This run uses the ASAP7 PDK with modified .lib files. The gates' delay, capacitance and power values were changed, so the results differ from those of the original ASAP7. The other PDK files (.lef, .gds, wire RC) are unchanged.

`config.mk`:
```
export PLATFORM = asap7
export DESIGN_NAME = fetch_unit
export DESIGN_NICKNAME = d
export VERILOG_FILES = /design/src/rtl/fetch_unit_pkg.sv /design/src/rtl/fetch_unit_fifo.sv /design/src/rtl/fetch_unit.sv
export SDC_FILE = /design/constraint.sdc
export NUM_CORES = 1
export LEC_CHECK = 0
export ABC_CLOCK_PERIOD_IN_PS = 320
export BUFFER_PORTS_ARGS = -buffer_cell BUFx2_ASAP7_75t_R
export CAP_MARGIN = 25
export CORE_UTILIZATION = 59
export CORNER = TC
export DETAILED_ROUTE_END_ITERATION = 7
export GPL_TIMING_DRIVEN = 0
export PLACE_DENSITY_LB_ADDON = 0.05
export SYNTH_ARGS = -nofsm -noshare
export SYNTH_HDL_FRONTEND = slang
export SYNTH_HIERARCHICAL = 1
export SYNTH_MINIMUM_KEEP_SIZE = 0
export SYNTH_SLANG_ARGS = --single-unit
export TC_NLDM_LIB_FILES = /design/modified/asap7sc7p5t_AO_RVT_TT_nldm_211120.lib /design/modified/asap7sc7p5t_INVBUF_RVT_TT_nldm_220122.lib /design/modified/asap7sc7p5t_OA_RVT_TT_nldm_211120.lib /design/modified/asap7sc7p5t_SIMPLE_RVT_TT_nldm_211120.lib /design/modified/asap7sc7p5t_SEQ_RVT_TT_nldm_220123.lib
```
`constraint.sdc`:
```
# times in ps, capacitances in fF
create_clock -name clk -period 320 [get_ports clk]
set_input_delay 0 -clock clk [delete_from_list [all_inputs] [get_ports clk]]
set_output_delay 0 -clock clk [all_outputs]
set_load 1 [all_outputs]
```
`src/rtl/fetch_unit_pkg.sv`:
```
// Shared types and helpers for the instruction-fetch stage.
package fetch_unit_pkg;

    typedef enum logic [1:0] {
        FS_IDLE  = 2'd0,
        FS_RUN   = 2'd1,
        FS_DRAIN = 2'd2
    } fetch_state_e;

    localparam logic [31:0] INSTR_BYTES = 32'd4;

    function automatic logic [31:0] word_align(input logic [31:0] addr);
        return addr & 32'hFFFF_FFFC;
    endfunction

    function automatic logic [31:0] sat_add(input logic [31:0] a, input logic [31:0] b);
        logic [32:0] sum;
        sum = {1'b0, a} + {1'b0, b};
        return sum[32] ? 32'hFFFF_FFFF : sum[31:0];
    endfunction

endpackage

```
`src/rtl/fetch_unit_fifo.sv`:
```
// Synchronous instruction buffer; flush has priority over push/pop.
module fetch_unit_fifo #(
    parameter int unsigned WIDTH = 64,
    parameter int unsigned DEPTH = 2
) (
    input  logic                     clk,
    input  logic                     rst_n,
    input  logic                     i_push,
    input  logic [WIDTH-1:0]         i_data,
    input  logic                     i_pop,
    input  logic                     i_flush,
    output logic [WIDTH-1:0]         o_data,
    output logic [$clog2(DEPTH):0]   o_count,
    output logic                     o_empty,
    output logic                     o_full
);
    localparam int unsigned AW = $clog2(DEPTH);
    localparam logic [AW:0] FULL_CNT = (AW+1)'(DEPTH);

    logic [WIDTH-1:0] r_mem [DEPTH];
    logic [AW:0]      r_wr_ptr;
    logic [AW:0]      r_rd_ptr;

    always_ff @(posedge clk or negedge rst_n) begin
        if (!rst_n) begin
            r_wr_ptr <= '0;
            r_rd_ptr <= '0;
        end else if (i_flush) begin
            r_wr_ptr <= '0;
            r_rd_ptr <= '0;
        end else begin
            if (i_push) r_wr_ptr <= r_wr_ptr + 1'b1;
            if (i_pop)  r_rd_ptr <= r_rd_ptr + 1'b1;
        end
    end

    always_ff @(posedge clk) begin
        if (i_push && !i_flush) r_mem[r_wr_ptr[AW-1:0]] <= i_data;
    end

    assign o_data  = r_mem[r_rd_ptr[AW-1:0]];
    assign o_count = r_wr_ptr - r_rd_ptr;
    assign o_empty = (o_count == '0);
    assign o_full  = (o_count == FULL_CNT);

endmodule

```
`src/rtl/fetch_unit.sv`:
```
// Instruction-fetch stage: PC, credit-limited imem reads, redirect squash and drain.
// Define FETCH_PERF_CNT_EN to add saturating fetched/squashed word counters.
module fetch_unit
    import fetch_unit_pkg::*;
#(
    parameter logic [31:0] RESET_PC   = 32'h0000_0000,
    parameter int unsigned FIFO_DEPTH = 2
) (
    input  logic        clk,
    input  logic        rst_n,
    input  logic        fetch_en,
    output logic        imem_req_valid,
    input  logic        imem_req_ready,
    output logic [31:0] imem_req_addr,
    input  logic        imem_rsp_valid,
    input  logic [31:0] imem_rsp_data,
    output logic        if_valid,
    input  logic        id_ready,
    output logic [31:0] if_instr,
    output logic [31:0] if_pc,
    input  logic        redirect_valid,
    input  logic [31:0] redirect_pc
`ifdef FETCH_PERF_CNT_EN
    ,
    output logic [31:0] perf_fetched,
    output logic [31:0] perf_squashed
`endif
);
    localparam int unsigned CW = $clog2(FIFO_DEPTH) + 1;
    localparam logic [CW:0] CREDIT_MAX = (CW+1)'(FIFO_DEPTH);

    fetch_state_e  r_state;
    logic [31:0]   r_pc;
    logic [31:0]   r_pc_tag;
    logic [CW-1:0] r_outstanding;
    logic [CW-1:0] r_drop_cnt;

    logic [CW-1:0] w_outstanding_d;
    logic [CW-1:0] w_drop_next;
    logic [CW-1:0] w_fifo_count;
    logic [CW:0]   w_credit_sum;
    logic [63:0]   w_fifo_head;
    logic [31:0]   w_target;
    logic          w_redirect, w_dropping, w_push, w_pop;
    logic          w_req_valid, w_accept, w_fifo_empty, w_fifo_full;

    assign w_target     = word_align(redirect_pc);
    assign w_redirect   = redirect_valid && (r_state != FS_IDLE);
    assign w_dropping   = imem_rsp_valid && (r_drop_cnt != '0);
    // A response landing in a redirect cycle is wrong-path even if it was not counted for drop.
    assign w_push       = imem_rsp_valid && !w_dropping && !w_redirect;
    assign w_pop        = !w_fifo_empty && id_ready && !w_redirect;
    assign w_credit_sum = {1'b0, r_outstanding} + {1'b0, w_fifo_count};
    assign w_req_valid  = (r_state == FS_RUN) && fetch_en && !w_redirect && !w_fifo_full &&
                          (w_credit_sum < CREDIT_MAX);
    assign w_accept     = w_req_valid && imem_req_ready;
    assign w_outstanding_d = r_outstanding + CW'(w_accept) - CW'(imem_rsp_valid);
    assign w_drop_next  = r_drop_cnt - CW'(w_dropping);

    always_ff @(posedge clk or negedge rst_n) begin
        if (!rst_n) begin
            r_state       <= FS_IDLE;
            r_pc          <= RESET_PC;
            r_pc_tag      <= RESET_PC;
            r_outstanding <= '0;
            r_drop_cnt    <= '0;
        end else begin
            r_outstanding <= w_outstanding_d;
            if (w_redirect) begin
                r_pc       <= w_target;
                r_pc_tag   <= w_target;
                r_drop_cnt <= w_outstanding_d;
                r_state    <= (w_outstanding_d != '0) ? FS_DRAIN : FS_RUN;
            end else begin
                if (w_accept) r_pc <= r_pc + INSTR_BYTES;
                if (w_push)   r_pc_tag <= r_pc_tag + INSTR_BYTES;
                r_drop_cnt <= w_drop_next;
                case (r_state)
                    FS_IDLE:  if (fetch_en) r_state <= FS_RUN;
                    FS_RUN:   if (!fetch_en && r_outstanding == '0) r_state <= FS_IDLE;
                    FS_DRAIN: if (w_drop_next == '0) r_state <= FS_RUN;
                    default:  r_state <= FS_IDLE;
                endcase
            end
        end
    end

    fetch_unit_fifo #(
        .WIDTH (64),
        .DEPTH (FIFO_DEPTH)
    ) u_fifo (
        .clk     (clk),
        .rst_n   (rst_n),
        .i_push  (w_push),
        .i_data  ({r_pc_tag, imem_rsp_data}),
        .i_pop   (w_pop),
        .i_flush (w_redirect),
        .o_data  (w_fifo_head),
        .o_count (w_fifo_count),
        .o_empty (w_fifo_empty),
        .o_full  (w_fifo_full)
    );

    assign imem_req_valid = w_req_valid;
    assign imem_req_addr  = r_pc;
    assign if_valid       = !w_fifo_empty;
    assign if_instr       = w_fifo_empty ? 32'h0 : w_fifo_head[31:0];
    assign if_pc          = w_fifo_empty ? 32'h0 : w_fifo_head[63:32];

`ifdef FETCH_PERF_CNT_EN
    logic [31:0] r_fetched;
    logic [31:0] r_squashed;
    logic [31:0] w_squash_inc;

    always_comb begin
        w_squash_inc = 32'(w_dropping);
        if (w_redirect) begin
            w_squash_inc = w_squash_inc + 32'(w_fifo_count) + 32'(imem_rsp_valid && !w_dropping);
        end
    end

    always_ff @(posedge clk or negedge rst_n) begin
        if (!rst_n) begin
            r_fetched  <= '0;
            r_squashed <= '0;
        end else begin
            r_fetched  <= sat_add(r_fetched, 32'(w_pop));
            r_squashed <= sat_add(r_squashed, w_squash_inc);
        end
    end

    assign perf_fetched  = r_fetched;
    assign perf_squashed = r_squashed;
`endif

endmodule

```
`asap7_excerpts/config.mk`:
```
# From asap7/config.mk (excerpt)
# A value set with ?= is a default, which the design's own settings replace.
export DONT_USE_CELLS          = *x1p*_ASAP7* *xp*_ASAP7*
export DONT_USE_CELLS          += SDF* ICG*
export PLACE_DENSITY ?= 0.60
export MIN_ROUTING_LAYER       ?= M2
export MIN_CLK_ROUTING_LAYER   ?= M4
export MAX_ROUTING_LAYER       ?= M7
```
`asap7_excerpts/tech.lef`:
```
# From asap7/lef/asap7_tech_1x_201209.lef (excerpt)
LAYER M1
  TYPE ROUTING ;
  DIRECTION VERTICAL ;
  PITCH 0.036 ;
  WIDTH 0.018 ;
END M1
LAYER M2
  TYPE ROUTING ;
  DIRECTION HORIZONTAL ;
  WIDTH 0.018 ;
  PITCH 0.045 0.036 ;
END M2
LAYER M3
  TYPE ROUTING ;
  DIRECTION VERTICAL ;
  PITCH 0.036 ;
  WIDTH 0.018 ;
END M3
LAYER M4
  TYPE ROUTING ;
  DIRECTION HORIZONTAL ;
  PITCH 0.048 ;
  WIDTH 0.024 ;
END M4
LAYER M5
  TYPE ROUTING ;
  DIRECTION VERTICAL ;
  PITCH 0.048 ;
  WIDTH 0.024 ;
END M5
LAYER M6
  TYPE ROUTING ;
  DIRECTION HORIZONTAL ;
  PITCH 0.064 ;
  WIDTH 0.032 ;
END M6
LAYER M7
  TYPE ROUTING ;
  DIRECTION VERTICAL ;
  PITCH 0.064 ;
  WIDTH 0.032 ;
  TYPE ROUTING ;
  DIRECTION VERTICAL ;
END M7
# From asap7/lef/asap7sc7p5t_28_R_1x_220121a.lef (excerpt)
SITE asap7sc7p5t
  CLASS CORE ;
  SIZE 0.054 BY 0.270 ;
END asap7sc7p5t
```
`asap7_excerpts/setRC.tcl`:
```
# From asap7/setRC.tcl (excerpt)
# kohm/um and fF/um, for estimates until the routed wires are extracted.
set_layer_rc -layer M2 -resistance 4.62311E-02 -capacitance 1.84542E-01
set_layer_rc -layer M3 -resistance 3.63251E-02 -capacitance 1.53955E-01
set_layer_rc -layer M4 -resistance 2.03083E-02 -capacitance 1.89434E-01
set_layer_rc -layer M5 -resistance 1.93005E-02 -capacitance 1.71593E-01
set_layer_rc -layer M6 -resistance 1.18619E-02 -capacitance 1.76146E-01
set_layer_rc -layer M7 -resistance 1.25311E-02 -capacitance 1.47030E-01
set_wire_rc -signal -resistance 3.23151E-02 -capacitance 1.73323E-01
set_wire_rc -clock -resistance 5.13971E-02 -capacitance 1.44549E-01
```
`asap7_excerpts/modified/cells.lib`:
```
/* Modified .lib (not the original ASAP7 values) */
/* An excerpt, not the whole library; the values are the modified ones that the flow read. Cells:
   for some kinds of gate, the type with the most total area after synthesis of run 1. Some cells of
   the worst setup path after layout of run 1 are included. Some of that path's arcs have their
   delay table, with only the index points near the path's slews and loads. Where several tables fit
   an arc's edges, the slowest sets its delay; tables that set no delay on this path are left out.
   Further tables are examples, with their first few index points only. Units and nominal
   conditions, the same in each file, are given once. Other cells, attributes and tables are
   omitted. */
/* /design/modified/asap7sc7p5t_AO_RVT_TT_nldm_211120.lib (modified) */
library (asap7sc7p5t_AO_RVT_TT_nldm_211120) {
  delay_model : table_lookup;
  capacitive_load_unit (1,ff);
  leakage_power_unit : "1pW";
  time_unit : "1ps";
  voltage_unit : "1V";
  input_threshold_pct_fall : 50;
  input_threshold_pct_rise : 50;
  nom_voltage : 0.7;
  output_threshold_pct_fall : 50;
  output_threshold_pct_rise : 50;
  slew_lower_threshold_pct_fall : 10;
  slew_lower_threshold_pct_rise : 10;
  slew_upper_threshold_pct_fall : 90;
  slew_upper_threshold_pct_rise : 90;
  lu_table_template (delay_template_7x7_x1) {
    variable_1 : input_net_transition;
    variable_2 : total_output_net_capacitance;
  }
  cell (AO21x2_ASAP7_75t_R) {
    area : 0.10206;
    leakage_power () {
      value : 237.057;
    }
    pin (Y) {
      direction : output;
      function : "(A1 * A2) + (B)";
    }
    pin (A1) {
      direction : input;
      capacitance : 0.578593;
    }
    pin (A2) {
      direction : input;
      capacitance : 0.594672;
    }
    pin (B) {
      direction : input;
      capacitance : 0.595344;
    }
  }
  cell (AO22x2_ASAP7_75t_R) {
    area : 0.1458;
    pin (Y) {
      direction : output;
      function : "(A1 * A2) + (B1 * B2)";
      timing () {
        related_pin : "B2";
        timing_sense : positive_unate;
        timing_type : combinational;
        when : "(!A1 * A2 * B1)";
        cell_rise (delay_template_7x7_x1) {
          index_1 ("10, 20");
          index_2 ("1.44, 2.88");
          values ( \
            "16.7001, 19.5121", \
            "19.0151, 21.7725" \
          );
        }
      }
    }
    pin (A1) {
      direction : input;
      capacitance : 0.530602;
    }
    pin (A2) {
      direction : input;
      capacitance : 0.581025;
    }
    pin (B1) {
      direction : input;
      capacitance : 0.567953;
    }
    pin (B2) {
      direction : input;
      capacitance : 0.608287;
    }
  }
}
/* /design/modified/asap7sc7p5t_INVBUF_RVT_TT_nldm_220122.lib (modified) */
library (asap7sc7p5t_INVBUF_RVT_TT_nldm_211120) {
  lu_table_template (delay_template_7x7_x1) {
    variable_1 : input_net_transition;
    variable_2 : total_output_net_capacitance;
  }
  cell (BUFx2_ASAP7_75t_R) {
    area : 0.0729;
    leakage_power () {
      value : 167.804;
    }
    pin (Y) {
      direction : output;
      function : "A";
    }
    pin (A) {
      direction : input;
      capacitance : 0.667849;
    }
  }
  cell (BUFx3_ASAP7_75t_R) {
    area : 0.08748;
    pin (Y) {
      direction : output;
      function : "A";
      timing () {
        related_pin : "A";
        timing_sense : positive_unate;
        timing_type : combinational;
        cell_rise (delay_template_7x7_x1) {
          index_1 ("40, 80, 160");
          index_2 ("5.76, 11.52, 23.04");
          values ( \
            "16.8113, 20.9186, 28.9009", \
            "20.5702, 24.6806, 32.6778", \
            "25.6694, 29.7891, 37.7588" \
          );
        }
      }
    }
    pin (A) {
      direction : input;
      capacitance : 0.786987;
    }
  }
  cell (INVx1_ASAP7_75t_R) {
    area : 0.04374;
    leakage_power () {
      value : 50.6472;
    }
    pin (Y) {
      direction : output;
      function : "!A";
    }
    pin (A) {
      direction : input;
      capacitance : 0.706718;
    }
  }
  cell (INVx2_ASAP7_75t_R) {
    area : 0.05832;
    pin (Y) {
      direction : output;
      function : "!A";
      timing () {
        related_pin : "A";
        timing_sense : negative_unate;
        timing_type : combinational;
        cell_rise (delay_template_7x7_x1) {
          index_1 ("5, 10, 20, 40");
          index_2 ("2.88, 5.76");
          values ( \
            "4.70737, 7.60235", \
            "5.5937, 8.4704", \
            "7.4096, 10.3902", \
            "10.0418, 13.9056" \
          );
        }
      }
    }
    pin (A) {
      direction : input;
      capacitance : 1.3598;
    }
  }
}
/* /design/modified/asap7sc7p5t_OA_RVT_TT_nldm_211120.lib (modified) */
library (asap7sc7p5t_OA_RVT_TT_nldm_211120) {
  lu_table_template (delay_template_7x7_x1) {
    variable_1 : input_net_transition;
    variable_2 : total_output_net_capacitance;
  }
  power_lut_template (power_template_7x7_x1) {
    variable_1 : input_transition_time;
    variable_2 : total_output_net_capacitance;
  }
  cell (OA21x2_ASAP7_75t_R) {
    area : 0.10206;
    leakage_power () {
      value : 259.62;
    }
    pin (Y) {
      direction : output;
      function : "(A1 * B) + (A2 * B)";
      timing () {
        related_pin : "A1";
        timing_sense : positive_unate;
        timing_type : combinational;
        cell_rise (delay_template_7x7_x1) {
          index_1 ("5, 10");
          index_2 ("1.44, 2.88");
          values ( \
            "12.4106, 14.5805", \
            "13.3054, 15.4739" \
          );
        }
      }
      internal_power () {
        related_pin : "B";
        when : "(!A1 * A2)";
        rise_power (power_template_7x7_x1) {
          index_1 ("5, 10");
          index_2 ("1.44, 2.88");
          values ( \
            "0.0875323, 0.0917623", \
            "0.0856662, 0.0897687" \
          );
        }
      }
    }
    pin (A1) {
      direction : input;
      capacitance : 0.626793;
    }
    pin (A2) {
      direction : input;
      capacitance : 0.660927;
    }
    pin (B) {
      direction : input;
      capacitance : 0.647099;
    }
  }
}
/* /design/modified/asap7sc7p5t_SIMPLE_RVT_TT_nldm_211120.lib (modified) */
library (asap7sc7p5t_SIMPLE_RVT_TT_nldm_211120) {
  lu_table_template (delay_template_7x7_x1) {
    variable_1 : input_net_transition;
    variable_2 : total_output_net_capacitance;
  }
  power_lut_template (power_template_7x7_x1) {
    variable_1 : input_transition_time;
    variable_2 : total_output_net_capacitance;
  }
  cell (AND2x2_ASAP7_75t_R) {
    area : 0.08748;
    leakage_power () {
      value : 151.284;
    }
    pin (Y) {
      direction : output;
      function : "(A * B)";
      timing () {
        related_pin : "A";
        timing_sense : positive_unate;
        timing_type : combinational;
        cell_rise (delay_template_7x7_x1) {
          index_1 ("5, 10, 20");
          index_2 ("1.44, 2.88, 5.76");
          values ( \
            "15.6973, 18.5918, 23.6209", \
            "16.6758, 19.5616, 24.61", \
            "18.5406, 21.4215, 26.457" \
          );
        }
      }
    }
    pin (A) {
      direction : input;
      capacitance : 0.546158;
    }
    pin (B) {
      direction : input;
      capacitance : 0.594744;
    }
  }
  cell (NAND2x1_ASAP7_75t_R) {
    area : 0.08748;
    leakage_power () {
      value : 129.554;
    }
    pin (Y) {
      direction : output;
      function : "(!A) + (!B)";
      timing () {
        related_pin : "A";
        timing_sense : negative_unate;
        timing_type : combinational;
        cell_rise (delay_template_7x7_x1) {
          index_1 ("5, 10, 20");
          index_2 ("0.72, 1.44, 2.88");
          values ( \
            "6.12249, 7.87137, 11.2825", \
            "7.13457, 8.94086, 12.3406", \
            "9.29291, 11.0652, 14.507" \
          );
        }
      }
    }
    pin (A) {
      direction : input;
      capacitance : 1.18822;
    }
    pin (B) {
      direction : input;
      capacitance : 1.1884;
    }
  }
  cell (NOR2x1_ASAP7_75t_R) {
    area : 0.08748;
    leakage_power () {
      value : 74.6771;
    }
    pin (Y) {
      direction : output;
      function : "(!A * !B)";
      timing () {
        related_pin : "A";
        timing_sense : negative_unate;
        timing_type : combinational;
        cell_fall (delay_template_7x7_x1) {
          index_1 ("5, 10");
          index_2 ("1.44, 2.88");
          values ( \
            "9.37087, 13.326", \
            "10.7479, 14.7034" \
          );
        }
      }
    }
    pin (A) {
      direction : input;
      capacitance : 1.49203;
    }
    pin (B) {
      direction : input;
      capacitance : 1.5156;
    }
  }
  cell (OR3x1_ASAP7_75t_R) {
    area : 0.08748;
    pin (Y) {
      direction : output;
      function : "(A) + (B) + (C)";
      timing () {
        related_pin : "C";
        timing_sense : positive_unate;
        timing_type : combinational;
        cell_fall (delay_template_7x7_x1) {
          index_1 ("20, 40, 80");
          index_2 ("0.72, 1.44, 2.88");
          values ( \
            "16.2045, 18.0722, 21.1535", \
            "18.1222, 20.0084, 23.111", \
            "20.8681, 22.8344, 26.0448" \
          );
        }
      }
    }
    pin (A) {
      direction : input;
      capacitance : 0.65066;
    }
    pin (B) {
      direction : input;
      capacitance : 0.608368;
    }
    pin (C) {
      direction : input;
      capacitance : 0.608683;
    }
  }
  cell (OR4x1_ASAP7_75t_R) {
    area : 0.10206;
    leakage_power () {
      value : 74.6146;
    }
    pin (Y) {
      direction : output;
      function : "(A) + (B) + (C) + (D)";
      internal_power () {
        related_pin : "D";
        rise_power (power_template_7x7_x1) {
          index_1 ("5, 10");
          index_2 ("0.72, 1.44, 2.88");
          values ( \
            "0.0557932, 0.0580887, 0.060088", \
            "0.0540098, 0.0561957, 0.0582941" \
          );
        }
      }
    }
    pin (A) {
      direction : input;
      capacitance : 0.655793;
    }
    pin (B) {
      direction : input;
      capacitance : 0.60704;
    }
    pin (C) {
      direction : input;
      capacitance : 0.602555;
    }
    pin (D) {
      direction : input;
      capacitance : 0.623955;
    }
  }
  cell (TIEHIx1_ASAP7_75t_R) {
    area : 0.04374;
    leakage_power () {
      value : 1.35909;
    }
    pin (H) {
      direction : output;
      function : "1";
    }
  }
  cell (XNOR2x2_ASAP7_75t_R) {
    area : 0.16038;
    leakage_power () {
      value : 274.383;
    }
    pin (Y) {
      direction : output;
      function : "(A * B) + (!A * !B)";
      timing () {
        related_pin : "B";
        timing_sense : negative_unate;
        timing_type : combinational;
        when : "!A";
        cell_fall (delay_template_7x7_x1) {
          index_1 ("10, 20, 40");
          index_2 ("1.44, 2.88");
          values ( \
            "23.8608, 26.2865", \
            "25.6196, 28.0616", \
            "28.2484, 30.6872" \
          );
        }
      }
    }
    pin (A) {
      direction : input;
      capacitance : 1.15746;
    }
    pin (B) {
      direction : input;
      capacitance : 1.11901;
    }
  }
}
/* /design/modified/asap7sc7p5t_SEQ_RVT_TT_nldm_220123.lib (modified) */
library (asap7sc7p5t_SEQ_RVT_TT_nldm_220123) {
  lu_table_template (delay_template_7x7) {
    variable_1 : input_net_transition;
    variable_2 : total_output_net_capacitance;
  }
  power_lut_template (passive_power_template_7x1) {
    variable_1 : input_transition_time;
  }
  cell (DFFASRHQNx1_ASAP7_75t_R) {
    area : 0.37908;
    pin (QN) {
      direction : output;
      function : "IQN";
      timing () {
        related_pin : "CLK";
        timing_sense : non_unate;
        timing_type : rising_edge;
        cell_rise (delay_template_7x7) {
          index_1 ("10, 20");
          index_2 ("2.88, 5.76, 11.52");
          values ( \
            "50.0478, 60.6288, 78.8377", \
            "52.5704, 63.1478, 81.372" \
          );
        }
      }
    }
    pin (CLK) {
      direction : input;
      capacitance : 0.671204;
    }
    pin (D) {
      direction : input;
      capacitance : 0.814435;
    }
    pin (RESETN) {
      direction : input;
      capacitance : 1.0727;
    }
    pin (SETN) {
      direction : input;
      capacitance : 1.5652;
    }
    ff (IQN,IQNN) {
      clear : "!SETN";
      clocked_on : "CLK";
      next_state : "!D";
      preset : "!RESETN";
    }
  }
  cell (DFFHQNx1_ASAP7_75t_R) {
    area : 0.2916;
    leakage_power () {
      value : 271.09;
    }
    pin (QN) {
      direction : output;
      function : "IQN";
    }
    pin (CLK) {
      direction : input;
      capacitance : 0.688367;
      internal_power () {
        when : "(!D * !QN)";
        fall_power (passive_power_template_7x1) {
          index_1 ("5, 10, 20");
          values ( \
            "0.407424, 0.404988, 0.400799" \
          );
        }
      }
    }
    pin (D) {
      direction : input;
      capacitance : 0.810292;
    }
    ff (IQN,IQNN) {
      clocked_on : "CLK";
      next_state : "!D";
    }
  }
}
```
Results with the modified .lib:
Word level (Yosys, flattened, before mapping)
Memory sizes are Yosys's and may differ from the RTL's.
Index checks and enable logic that the tools add are counted.
{ "classes": {"muxes": 19, "addsub": 9, "n_reduce_logical": 29, "magnitude_cmp": 1, "n_eq_ne": 6} }
{ "op_table": {"columns": ["op", "count"], "rows": [
  ["$mux 32", 6],
  ["$add 32x3->32 const B", 2],
  ["$mux 2", 10],
  ["$logic_and 1x1->1", 13],
  ["$reduce_bool 2->1", 6],
  ["$logic_not 2->1", 4],
  ["$ne 3x2->1 const B", 2],
  ["$pmux 2 s3", 1],
  ["$logic_not 1->1", 5],
  ["$add 2x1->2 const B", 2],
  ["$eq 2x2->1 const B", 2],
  ["$sub 2x1->2", 2],
  ["$add 2x2->3", 1],
  ["$lt 3x2->1 const B", 1],
  ["$ne 3x1->1 const B", 1],
  ["$reduce_and 3->1", 1],
  ["$add 2x1->2", 1],
  ["$eq 2x1->1 const B", 1],
  ["$mux 1", 2],
  ["$sub 2x2->2", 1]
]} }
{ "word_totals": {"n_memories": 1, "input_bits": 71, "register_bits": 74, "ramBits": 128, "output_inout_bits": 98} }
{ "memory_table": {"columns": ["name", "words", "word_bits", "read_ports", "rd_ports_with_merged_regs", "write_ports", "line", "source"], "rows": [
  ["u_fifo.r_mem", 2, 64, 1, 0, 1, "fetch_unit_fifo.sv:20", "logic [WIDTH-1:0] r_mem [DEPTH];"]
]} }

Longest topological paths before layout
Gate-level depths: netlist of run 1.
{ "depth": {"ltp_word": 12, "mapped_depth": 11, "mapped_depth_nobuf": 8} }

Cells and area by module
The synthesis of run 1 kept the hierarchy.
{ "by_module_without_submodules": {"columns": ["module", "seq_area_each_um2", "cells_per_inst", "n_inst", "area_per_inst_um2"], "rows": [
  ["fetch_unit_fifo", 38.841, 739, 1, 91.256],
  ["fetch_unit", 25.019, 523, 1, 66.470]
]} }

Worst setup path after synthesis of run 1
No wires, ideal clock.
{ "synth_path": {"path_type": "flip-flop to flip-flop", "from": "reg u_fifo.r_wr_ptr[0]", "to": "reg r_pc[28], in the netlist imem_req_addr[28]", "stages_incl_launch_ff": 12, "period_less_slack_ps": 252.1, "n_path_buf": 3, "arrival_ps": 238.1, "slack_ps": 67.9, "cell_sequence": "DFFASRHQNx1 -> BUFx3 -> XNOR2x2 -> INVx2 -> NOR2x1 -> OR5x1 -> OR3x1 -> BUFx3 -> BUFx3 -> OR5x1 -> AOI21x1 -> AO22x2"} }
{ "synth_via": {"elab_chain_len": 7} }
{ "synth_rtl": {"columns": ["element", "line", "source"], "rows": [
  ["start, declared", "fetch_unit_fifo.sv:21", "logic [AW:0] r_wr_ptr;"],
  ["start signal, assigned", "fetch_unit_fifo.sv:32", "if (i_push) r_wr_ptr <= r_wr_ptr + 1'b1;"],
  ["$sub 2x2->2", "fetch_unit_fifo.sv:42", "assign o_count = r_wr_ptr - r_rd_ptr;"],
  ["net w_fifo_count[0]", "fetch_unit.sv:40", "logic [CW-1:0] w_fifo_count;"],
  ["$eq 2x2->1", "fetch_unit_fifo.sv:44", "assign o_full = (o_count == FULL_CNT);"],
  ["net w_fifo_full", "fetch_unit.sv:45", "logic w_req_valid, w_accept, w_fifo_empty, w_fifo_full;"],
  ["$logic_not 1->1", "fetch_unit.sv:54", "assign w_req_valid = (r_state == FS_RUN) && fetch_en && !w_redirect && !w_fifo_full &&"],
  ["$logic_and 1x1->1 (2 in a row)", "fetch_unit.sv:54", null],
  ["$logic_and 1x1->1", "fetch_unit.sv:56", "assign w_accept = w_req_valid && imem_req_ready;"],
  ["$reduce_bool 2->1 (no line)", null, null],
  ["end signal, assigned", "fetch_unit.sv:70", "r_pc <= w_target;"],
  ["end signal, assigned", "fetch_unit.sv:75", "if (w_accept) r_pc <= r_pc + INSTR_BYTES;"],
  ["end, declared", "fetch_unit.sv:33", "logic [31:0] r_pc;"]
]} }
The timed path passes the listed nets, and every way through them passes these cells.
A chain may end at the register's enable or synchronous reset.

Final worst setup path of run 1
Ends and elaborated chain as after synthesis.

Cells and area after synthesis of run 1, for the excerpt's cell types
{ "synth_cells_by_type": {"columns": ["lib_cell", "count", "total_area_um2"], "rows": [
  ["DFFHQNx1", 128, 37.325],
  ["DFFASRHQNx1", 70, 26.536],
  ["OA21x2", 135, 13.778],
  ["OR4x1", 94, 9.594],
  ["INVx1", 202, 8.835],
  ["AND2x2", 95, 8.311],
  ["NAND2x1", 74, 6.474],
  ["AO21x2", 61, 6.226],
  ["BUFx2", 65, 4.738],
  ["XNOR2x2", 27, 4.330],
  ["OR3x1", 37, 3.237],
  ["BUFx3", 20, 1.750],
  ["NOR2x1", 16, 1.400],
  ["AO22x2", 3, 0.437],
  ["INVx2", 2, 0.117],
  ["TIEHIx1", 2, 0.087],
  ["other types (21)", 231, 24.553],
  ["all cells", 1262, 157.726]
]} }

Cell delays on the worst setup path of the routed design of run 1
Extracted parasitics: loads include the wires, and delays are computed at the effective capacitance, not at the whole load.
{ "layout_launch": {"path_type": "flip-flop to flip-flop", "launch_clock_arrival_ps": 45.7} }
{ "layout_path_arcs": {"columns": ["lib_cell", "pins", "edges", "input_wire_delay_ps", "input_transition_ps", "fanout", "output_load_fF", "arc_delay_ps"], "rows": [
  ["DFFASRHQNx1", "CLK to QN", "rise to rise", 0.0, 10.7, 7, 6.81, 63.7],
  ["BUFx3", "A to Y", "rise to rise", 1.3, 55.8, 10, 11.16, 21.3],
  ["XNOR2x2", "B to Y", "rise to fall", 1.9, 21.6, 2, 2.30, 27.2],
  ["INVx2", "A to Y", "fall to rise", 0.3, 10.3, 3, 3.64, 6.0],
  ["NOR2x1", "A to Y", "rise to fall", 0.6, 9.8, 2, 1.45, 10.7],
  ["OR5x1", "D to Y", "fall to fall", 0.2, 12.8, 4, 4.31, 33.0],
  ["OR3x1", "C to Y", "fall to fall", 0.7, 22.8, 1, 0.87, 16.8],
  ["BUFx3", "A to Y", "fall to fall", 0.1, 6.7, 9, 11.24, 14.6],
  ["BUFx3", "A to Y", "fall to fall", 1.7, 17.5, 10, 11.39, 16.2],
  ["OR5x1", "B to Y", "fall to fall", 2.7, 19.0, 1, 1.09, 23.7],
  ["AOI21x1", "A2 to Y", "fall to rise", 0.1, 9.8, 1, 0.68, 8.3],
  ["AO22x2", "B2 to Y", "rise to rise", 0.0, 13.1, 1, 0.84, 16.2],
  ["BUFx2", "A to Y", "rise to rise", 0.1, 7.7, 1, 1.09, 9.0]
]} }
{ "layout_path_end": {"arrival_ps": 322.2, "t_required_ps": 353.6, "slack_ps": 31.4} }

Results with the modified .lib:
==> impl_metrics.csv, run 1 <==
group,metric,value,unit
run_status,status,"finished, final reports clean",
detailed_routing,wire_per_inst,1.92,um
die,num_io_pins,169,
detailed_routing,first_pass_iters,4,
flow_run,drv_cap,0,
clock_tree,postCtsSetupBuffers,0,
setup_path,required,354,ps
die,rows,60,
hold_path,hold_path.class,"primary input to flop",
yosys,yosysTopAreaCellShare,0.237,
clock_tree,cts_sinks,198,
grt,grt_pass1_wl,5870,um
detailed_routing,vias,13068,
sta,fmax,3460,MHz
clock_tree,cts_made_buffers,17,
clock_tree,clk_pin_slew,15,ps
clock_tree,cts_max_level,4,
die,die_h,18.4,um
setup_path,crit_path_max_incr_delay,64,ps
yosys,synth_fa_ha_area_frac,0,
sta,setup_tns,0,ps
setup_path,crit_fanout,10,
setup_path,crit_path_cell_trace,"BUFx3 > XNOR2x2 > INVx2 > NOR2x1 > OR5x1 > OR3x1 > BUFx3 > BUFx3 > OR5x1 > AOI21x1 > AO22x2 > BUFx2",
setup_path,cp_common_cell,"BUFx3",
setup_path,critPathArrivalTime,322,ps
yosys,synth-xor-area-share,0.0418,
power,ir_drop,0.0103,V
clock_tree,clock_latency,48,ps
die,dieArea,337,sq um
setup_path,crit_type,"flop to flop",
grt,overflow,0,
yosys,yosys_warnings,33,
finish,finish.utilization,0.772,
sta,fin_crit,289,ps
yosys,synth_area_leaders,"DFFHQNx1, DFFASRHQNx1, OA21x2",
detailed_routing,ant_nets,0,
yosys,synth.cell_area,158,sq um
placed_design,dp_hpwl,2510,um
clock_tree,clock_path_buffers,2,
yosys,ys_seq_area_frac,0.405,
die,start_util,0.597,
setup_path,crit_path_start_kind,"flop",
detailed_routing,viasPerCell,6.80,
grt,grt_pass1_vias,12132,
yosys,ys_types,37,
yosys,postSynthCellCount,1262,
sta,rsz0062_at_grt,"no",
detailed_routing,drt-total-wl,3690,um
finish,area_growth,29.2,%
finish,final_layout_size_suffix_gt1_frac,0.509,
die,chipWidth,18.4,um
finish,fillers,1354,
power,power.density,19100,nW/um^2
yosys,yosysTopAreaCell,"DFFHQNx1",
clock_tree,cts_tree,"built",
clock_tree,post_cts_resized,0,
sta,slew-limit-headroom,0.581,
finish,final_nets,1861,
finish,n_antenna_cell,0,
setup_path,worst_path_max_delay_cell,"DFFASRHQNx1",
yosys,ys_ff_latch,198,
power,power.leakage,201,nW
sta,hold_viol,0,
power,total_power,0.00390,W
yosys,synth-simple-area-share,0.255,
placed_design,port_buffers,163,
yosys,async_flop_share,0.354,
yosys,ys_top_cells_by_count,"INVx1, OA21x2, DFFHQNx1",
sta,finalCritPeriodShare,0.902,
yosys,yosysMostFrequentCell,"INVx1",
yosys,synth-compound-area-share,0.184,
setup_path,cp-end-kind,"flop",
clock_tree,cts-root-buf,"BUFx4",
grt,grt_max_degree,37,
detailed_routing,drc,0,
sta,slew_violations,0,
yosys,synth_comb_area_leader,"simple AND/OR/NAND/NOR gates",
detailed_routing,first_iter_violations,222,
sta,skew,5.69,ps
grt,grt_use_total,0.131,
yosys,yosys_most_used_dff,"DFFHQNx1",
yosys,avgSynthCellArea,0.125,sq um
die,core_area,264,sq um
placed_design,gp_congestion,0.576,
sta,setup_viol,0,
sta,worst_pin_slew,134,ps
## cells by family after synthesis
group | Yosys count
AO/OA/AOI/OAI | 285
other | 3
flip-flops | 198
XOR/XNOR | 40
buffers and inverters | 308
AND/OR/NAND/NOR | 428
## state kept, by name, indices dropped and copies added (netlist names)
register         cells
r_outstanding        2
u_fifo/r_mem       128
u_fifo/r_wr_ptr      2
imem_req_addr       30
r_state              2
u_fifo/r_rd_ptr      2
r_pc_tag            30
r_drop_cnt           2
## power breakdown
group          leakage, nW  internal [W]  switching, W  total, W
logic                  144      0.000828       0.00124   0.00207
clock network         9.08      0.000174      0.000401  0.000574
registers             48.7      0.000965      0.000291   0.00126
total                  201       0.00197       0.00194   0.00390
## stage by stage
| step | instance area, sq um | worst slack (ps) | instances | hold slack (ps) |
|---|---|---|---|---|
| 6_report | 204 | 31.4 | 1922 | 1.56 |
| 5_1_grt | 204 | 24.6 | 1922 | 0.399 |
| 4_1_cts | 203 | 34.6 | 1917 | 0.0223 |
| 3_5_place_dp | 177 | 45.1 | 1619 | 16.5 |
| 3_3_place_gp | 176 | 43.3 | 1618 | 16.2 |
| 2_1_floorplan | 161 | 67.9 | 1335 | -15.9 |
## cells in the final DEF (no fill, tap or decap), types with 18 or more instances in the layout
| cell type | n |
|---|---|
| AND2x2 | 95 |
| AND4x1 | 65 |
| AO21x1 | 57 |
| AO21x2 | 61 |
| BUFx2 | 500 |
| BUFx3 | 20 |
| DFFASRHQNx1 | 70 |
| DFFHQNx1 | 128 |
| INVx1 | 202 |
| NAND2x1 | 74 |
| OA21x2 | 135 |
| OAI21x1 | 18 |
| OR2x2 | 19 |
| OR3x1 | 37 |
| OR4x1 | 94 |
| TIEHIx1 | 70 |
| XNOR2x2 | 27 |
## path summary, 6_finish.rpt
check | start | endpoint | slack, ps | cells after the start
setup / recovery | u_fifo/r_wr_ptr[0] | imem_req_addr[28] | 31 | 12
hold / removal | imem_rsp_data[0] | u_fifo/r_mem[1][0] | 2 | 6
setup reg to reg | u_fifo/r_wr_ptr[0] | imem_req_addr[28] | 31 | 12
hold reg to reg | u_fifo/r_mem[1][27] | u_fifo/r_mem[1][27] | 44 | 2
max in group asynchronous | rst_n | r_pc_tag[4] | 249 | 9
min in group asynchronous | rst_n | imem_req_addr[30] | 7 | 9
## what timing repair did
| action | in CTS | in global routing |
|---|---|---|
| endpoints found under the hold margin | 167 | 5 |
| hold buffers | 267 | 5 |
| setup endpoints to repair | 0 | 0 |
## worst max-delay path: cells and delay by family (launching register included)
family / cells / cell delay, ps
AOI/OAI and AO/OA: 2 / 25
DFF: 1 / 64
and+or+nand+nor: 4 / 84
xor gates and xnor gates: 1 / 27
buffers and inverters: 5 / 67
## layer usage
layer,share of wire,wire (um),vias up,global-route usage
M5,0.021,76,0,0.0246
M4,0.11,397,98,0.0302
M6,0,0,0,0
M1,-,-,5144,-
M7,0,0,-,0
M2,0.36,1340,6927,0.308
M3,0.51,1880,899,0.276
## cell type report
class	count	area, sq um	share of cell area
multi-input cells	753	75.8	0.372
clock inverters	12	3.53	0.0173
repair buffers	436	32.1	0.158
tie cells	76	3.32	0.0163
inverters	205	9.03	0.0443
well taps	120	3.50	0.0172
clock buffers	19	3.75	0.0184
flip-flops and latches	198	63.9	0.313
plain buffers	103	8.91	0.0437
Note: power is estimated with default switching activity, not from simulation.
==> run 2, diff against run 1 <==
Settings changed: CORE_UTILIZATION 59 to 58, SYNTH_HIERARCHICAL 1 to default, SYNTH_MINIMUM_KEEP_SIZE 0 to default.
Results with the modified .lib:
==> impl_metrics.csv, run 2 <==
group,metric,value,unit
run_status,status,"finished, final reports clean",
detailed_routing,route.m4.wl,421,um
setup_path,critPathArrivalTime,270,ps
detailed_routing,first_pass_iters,4,
detailed_routing,wl_m2,1260,um
finish,area_growth,33.0,%
sta,finalCritPeriodShare,0.746,
finish,fillers,1169,
grt,grt_use_total,0.134,
placed_design,pre_cts_ws,94.9,ps
placed_design,dp_hpwl,2370,um
placed_design,gp_congestion,0.572,
sta,setup_viol,0,
yosys,yosys_warnings,1,
detailed_routing,ant_nets,0,
power,power.density,20600,nW/um^2
detailed_routing,wire_per_inst,2.03,um
sta,slew-limit-headroom,0.669,
finish,fin_area,191,sq um
clock_tree,post_cts_resized,0,
yosys,yosysMostFrequentCell,"DFFHQNx1",
finish,final_layout_size_suffix_gt1_frac,0.499,
die,core_area,241,sq um
die,start_util,0.596,
die,chipWidth,17.7,um
die,num_io_pins,169,
yosys,ys_ff_latch,194,
clock_tree,clock_path_buffers,2,
detailed_routing,viasPerCell,6.94,
flow_run,drv_cap,0,
yosys,ys_types,36,
sta,rsz0062_at_grt,"no",
placed_design,numPlacedInstances,1424,
finish,seqCellArea,62.7,sq um
finish,final_common_cell,"BUFx2",
power,ir_drop,0.00922,V
placed_design,port_buffers,161,
sta,skew,6.13,ps
power,total_power,0.00393,W
setup_path,cp-end-kind,"flop",
sta,setup_tns,0,ps
clock_tree,cts_sinks,194,
setup_path,crit_type,"flop to flop",
sta,fmax,4190,MHz
setup_path,crit_path_start_kind,"flop",
finish,n_antenna_cell,0,
yosys,synth.cell_area,144,sq um
yosys,synth_area_leaders,"DFFHQNx1, DFFASRHQNx1, AO21x1",
finish,final_cell_mix,"BUFx2, DFFHQNx1, AO21x1",
finish,final_nets,1691,
sta,worst_slack,81.4,ps
clock_tree,clk_pin_slew,17,ps
setup_path,crit_fanout,6,
sta,slew_violations,0,
detailed_routing,first_iter_violations,202,
detailed_routing,vias,12124,
detailed_routing,drt-total-wl,3540,um
hold_path,hold_path.class,"primary input to flop",
yosys,yosysTopAreaCellShare,0.252,
sta,worst_pin_slew,106,ps
sta,hold_viol,0,
yosys,yosysTopAreaCell,"DFFHQNx1",
clock_tree,cts_made_buffers,17,
die,dieArea,314,sq um
clock_tree,cts_tree,"built",
finish,multi_input_area,70.1,sq um
yosys,ys_seq_area_frac,0.437,
finish,finalNonFillerCells,1746,
power,power.leakage,183,nW
detailed_routing,m3_length,1760,um
detailed_routing,drc,0,
placed_design,postPlaceCellArea,162,sq um
clock_tree,clock_latency,49,ps
clock_tree,cts_max_level,4,
setup_path,required,351,ps
die,rows,57,
yosys,avgSynthCellArea,0.133,sq um
grt,grt_max_degree,43,
die,die_h,17.7,um
grt,grt_pass1_wl,5540,um
finish,largest_reg_flops,124,
yosys,postSynthCellCount,1076,
clock_tree,cts-root-buf,"BUFx4",
yosys,yosys_most_used_dff,"DFFHQNx1",
yosys,ys_top_cells_by_count,"DFFHQNx1, AO21x1, INVx1, NAND2x1, AND2x2",
yosys,async_flop_share,0.361,
grt,grt_pass1_vias,11177,
grt,overflow,0,
sta,fin_crit,239,ps
-- run 2: final timing paths --
path,from,to,slack [ps],cells after the start
min in group asynchronous,rst_n,imem_req_addr[15],3,8
max in group asynchronous,rst_n,r_drop_cnt[0],263,8
setup reg to reg,r_pc_tag[12],r_pc_tag[29],81,7
hold reg to reg,u_fifo.r_mem[1][50],u_fifo.r_mem[1][50],40,1
hold / removal,redirect_valid,r_state[0],1,7
setup / recovery,r_pc_tag[12],r_pc_tag[29],81,7
-- run 2: what timing repair did --
item | in CTS | in global routing
endpoints found under the hold margin | 164 | 6
setup buffers | 0 | 0
hold buffers | 285 | 6
-- run 2: cells by family after synthesis --
kind of cell / count (synthesis) / share of synthesized area
other: 2 / 0.000609
DFF: 194 / 0.437
xor gates and xnor gates: 43 / 0.0480
and+or+nand+nor: 376 / 0.237
buffers and inverters: 183 / 0.0744
AOI/OAI and AO/OA: 278 / 0.203
-- run 2: where the power goes --
part           internal (W)  total [W]  switching, W
Sequential         0.000945    0.00130      0.000359
Clock              0.000163   0.000564      0.000401
Combinational      0.000842    0.00206       0.00122
Total               0.00195    0.00393       0.00198
-- run 2: worst max-delay path, cell delays in order, from the launching register on --
cell,delay (ps)
DFFASRHQNx1,62
OR5x1,36
OR5x1,32
OR5x1,31
OR4x1,24
NAND2x1,7
AO32x2,21
BUFx2,9
-- run 2: per-stage QoR --
step                      hold WS [ps]  utilization
final                             1.12        0.792
after global routing             0.328        0.792
after CTS                        0.105        0.790
after detailed placement          15.3        0.673
after global placement            15.5        0.671
after floorplan                  -15.9            -
-- run 2: layout make-up --
type,instances,share of cell area
clock inverter,13,0.0210
sequential,194,0.328
buffer,80,0.0323
tap,114,0.0174
tie,74,0.0170
inverter,103,0.0236
clock buffer,18,0.0180
multi-input combinational,697,0.367
timing repair buffer,453,0.175
-- run 2: per-layer routing --
layer | up-vias | global-route usage | part of all wire
M1 | 4618 | - | -
M3 | 899 | 0.276 | 0.50
M7 | - | 0 | 0
M5 | 0 | 0.0296 | 0.025
M6 | 0 | 0 | 0
M4 | 120 | 0.0317 | 0.12
M2 | 6487 | 0.316 | 0.36
==> run 3, diff against run 2 <==
Settings changed: ABC_CLOCK_PERIOD_IN_PS 320 to 230.
Clock period 320 ps to 230 ps, I/O delays scaled along.
Results with the modified .lib:
==> impl_metrics.csv, run 3 (synthesis results as in run 2) <==
group,metric,value,unit
run_status,status,"complete, but fails checks",
run_status,failed_checks,"negative setup slack",
clock_tree,clock_path_buffers,2,
detailed_routing,drc,0,
sta,setup_viol,1,
detailed_routing,first_pass_iters,4,
hold_path,hold_path.class,"primary input to flop",
sta,fmax,4340,MHz
placed_design,numPlacedInstances,1424,
setup_path,crit_fanout,10,
die,die_h,17.7,um
setup_path,required,262,ps
die,num_io_pins,169,
finish,final_layout_size_suffix_gt1_frac,0.502,
detailed_routing,ant_nets,0,
sta,hold_viol,0,
sta,slew_violations,0,
placed_design,port_buffers,161,
clock_tree,cts_made_buffers,17,
finish,largest_reg_flops,124,
die,dieArea,314,sq um
setup_path,critPathArrivalTime,262,ps
detailed_routing,drt-total-wl,3550,um
sta,worst_slack,-0.164,ps
sta,slew-limit-headroom,0.675,
finish,fillers,1154,
grt,overflow,0,
flow_run,drv_cap,0,
power,power.density,28700,nW/um^2
power,ir_drop,0.0129,V
finish,final_nets,1703,
sta,skew,6.87,ps
detailed_routing,viasPerCell,6.91,
detailed_routing,wire_per_inst,2.02,um
die,chipWidth,17.7,um
clock_tree,post_cts_resized,0,
placed_design,dp_hpwl,2370,um
sta,worst_pin_slew,104,ps
sta,hold_ws,0.724,ps
setup_path,cp-end-kind,"flop",
clock_tree,cts_tree,"built",
power,power.leakage,185,nW
clock_tree,cts-root-buf,"BUFx4",
die,start_util,0.596,
placed_design,gp_congestion,0.572,
clock_tree,cts_max_level,4,
clock_tree,clock_latency,50,ps
finish,area_growth,33.7,%
grt,grt_pass1_vias,11186,
finish,finalNonFillerCells,1758,
sta,fin_crit,230,ps
finish,n_antenna_cell,0,
sta,finalCritPeriodShare,1.00,
setup_path,crit_type,"flop to flop",
grt,grt_pass1_wl,5550,um
finish,final_common_cell,"BUFx2",
detailed_routing,first_iter_violations,218,
grt,grt_use_total,0.134,
power,total_power,0.00551,W
clock_tree,clk_pin_slew,20,ps
die,core_area,241,sq um
die,rows,57,
detailed_routing,vias,12154,
grt,grt_max_degree,43,
finish,final_cell_mix,"BUFx2, DFFHQNx1, AO21x1",
setup_path,crit_path_start_kind,"flop",
clock_tree,cts_sinks,194,
[run 3: cell count changes in the layout (fill, tap and decap cells not counted)]
| cell | before | now |
|---|---|---|
| BUFx3 | 8 | 21 |
| BUFx2 | 522 | 521 |
[run 3: layout make-up]
class / instances / area [sq um] / area share
Buffer: 80 / 6.17 / 0.0321
Clock inverter: 13 / 4.01 / 0.0209
Multi-Input combinational cell: 697 / 70.1 / 0.365
Timing Repair Buffer: 465 / 34.5 / 0.180
Inverter: 103 / 4.51 / 0.0235
Tap cell: 114 / 3.32 / 0.0173
Sequential cell: 194 / 62.7 / 0.327
Tie cell: 74 / 3.24 / 0.0169
Clock buffer: 18 / 3.44 / 0.0179
[run 3: worst paths after layout]
| path | cells after the start | startpoint | to | slack (ps) |
|---|---|---|---|---|
| worst max-delay path | 8 | r_state[0] | r_drop_cnt[0] | -0.2 |
| worst min-delay path | 5 | redirect_pc[25] | r_pc_tag[25] | 0.7 |
| worst max register to register | 8 | r_state[0] | r_drop_cnt[0] | -0.2 |
| worst min register to register | 1 | u_fifo.r_mem[1][50] | u_fifo.r_mem[1][50] | 40 |
| max in group asynchronous | 8 | rst_n | r_drop_cnt[0] | 174 |
| min in group asynchronous | 8 | rst_n | imem_req_addr[15] | 4 |
[run 3: critical path, cell delays in order, from the launching register on]
cell and delay [ps]:
DFFASRHQNx1 60, INVx1 11, AND2x2 22, AND3x1 33
BUFx3 18, AND3x1 27, OA211x2 16, AO221x1 13
BUFx2 9
[run 3: timing repair]
action	4_1_cts	5_1_grt
endpoints found under the setup margin	0	9
setup buffers	0	13
hold buffers	284	6
hold endpoints to repair	164	6
[run 3: through the flow]
stage | TNS, ps | setup slack [ps] | utilization | area (sq um)
2_1_floorplan | 0 | 16.5 | - | 147
3_3_place_gp | 0 | 6.64 | 0.671 | 162
3_5_place_dp | 0 | 4.88 | 0.673 | 162
4_1_cts | 0 | 1.03 | 0.790 | 190
5_1_grt | -0.599 | -0.599 | 0.796 | 192
6_report | -0.164 | -0.164 | 0.796 | 192
[run 3: layer usage]
layer | track usage | vias up | routed length, um
M6 | 0 | 0 | 2
M1 | - | 4642 | -
M4 | 0.0324 | 126 | 436
M3 | 0.277 | 911 | 1780
M2 | 0.314 | 6473 | 1250
M7 | 0 | - | 0
M5 | 0.0291 | 2 | 89
[run 3: where the power goes]
group          internal (W)  total, W  switching (W)
combinational       0.00119   0.00294        0.00174
sequential          0.00131   0.00178       0.000469
clock              0.000227  0.000786       0.000558
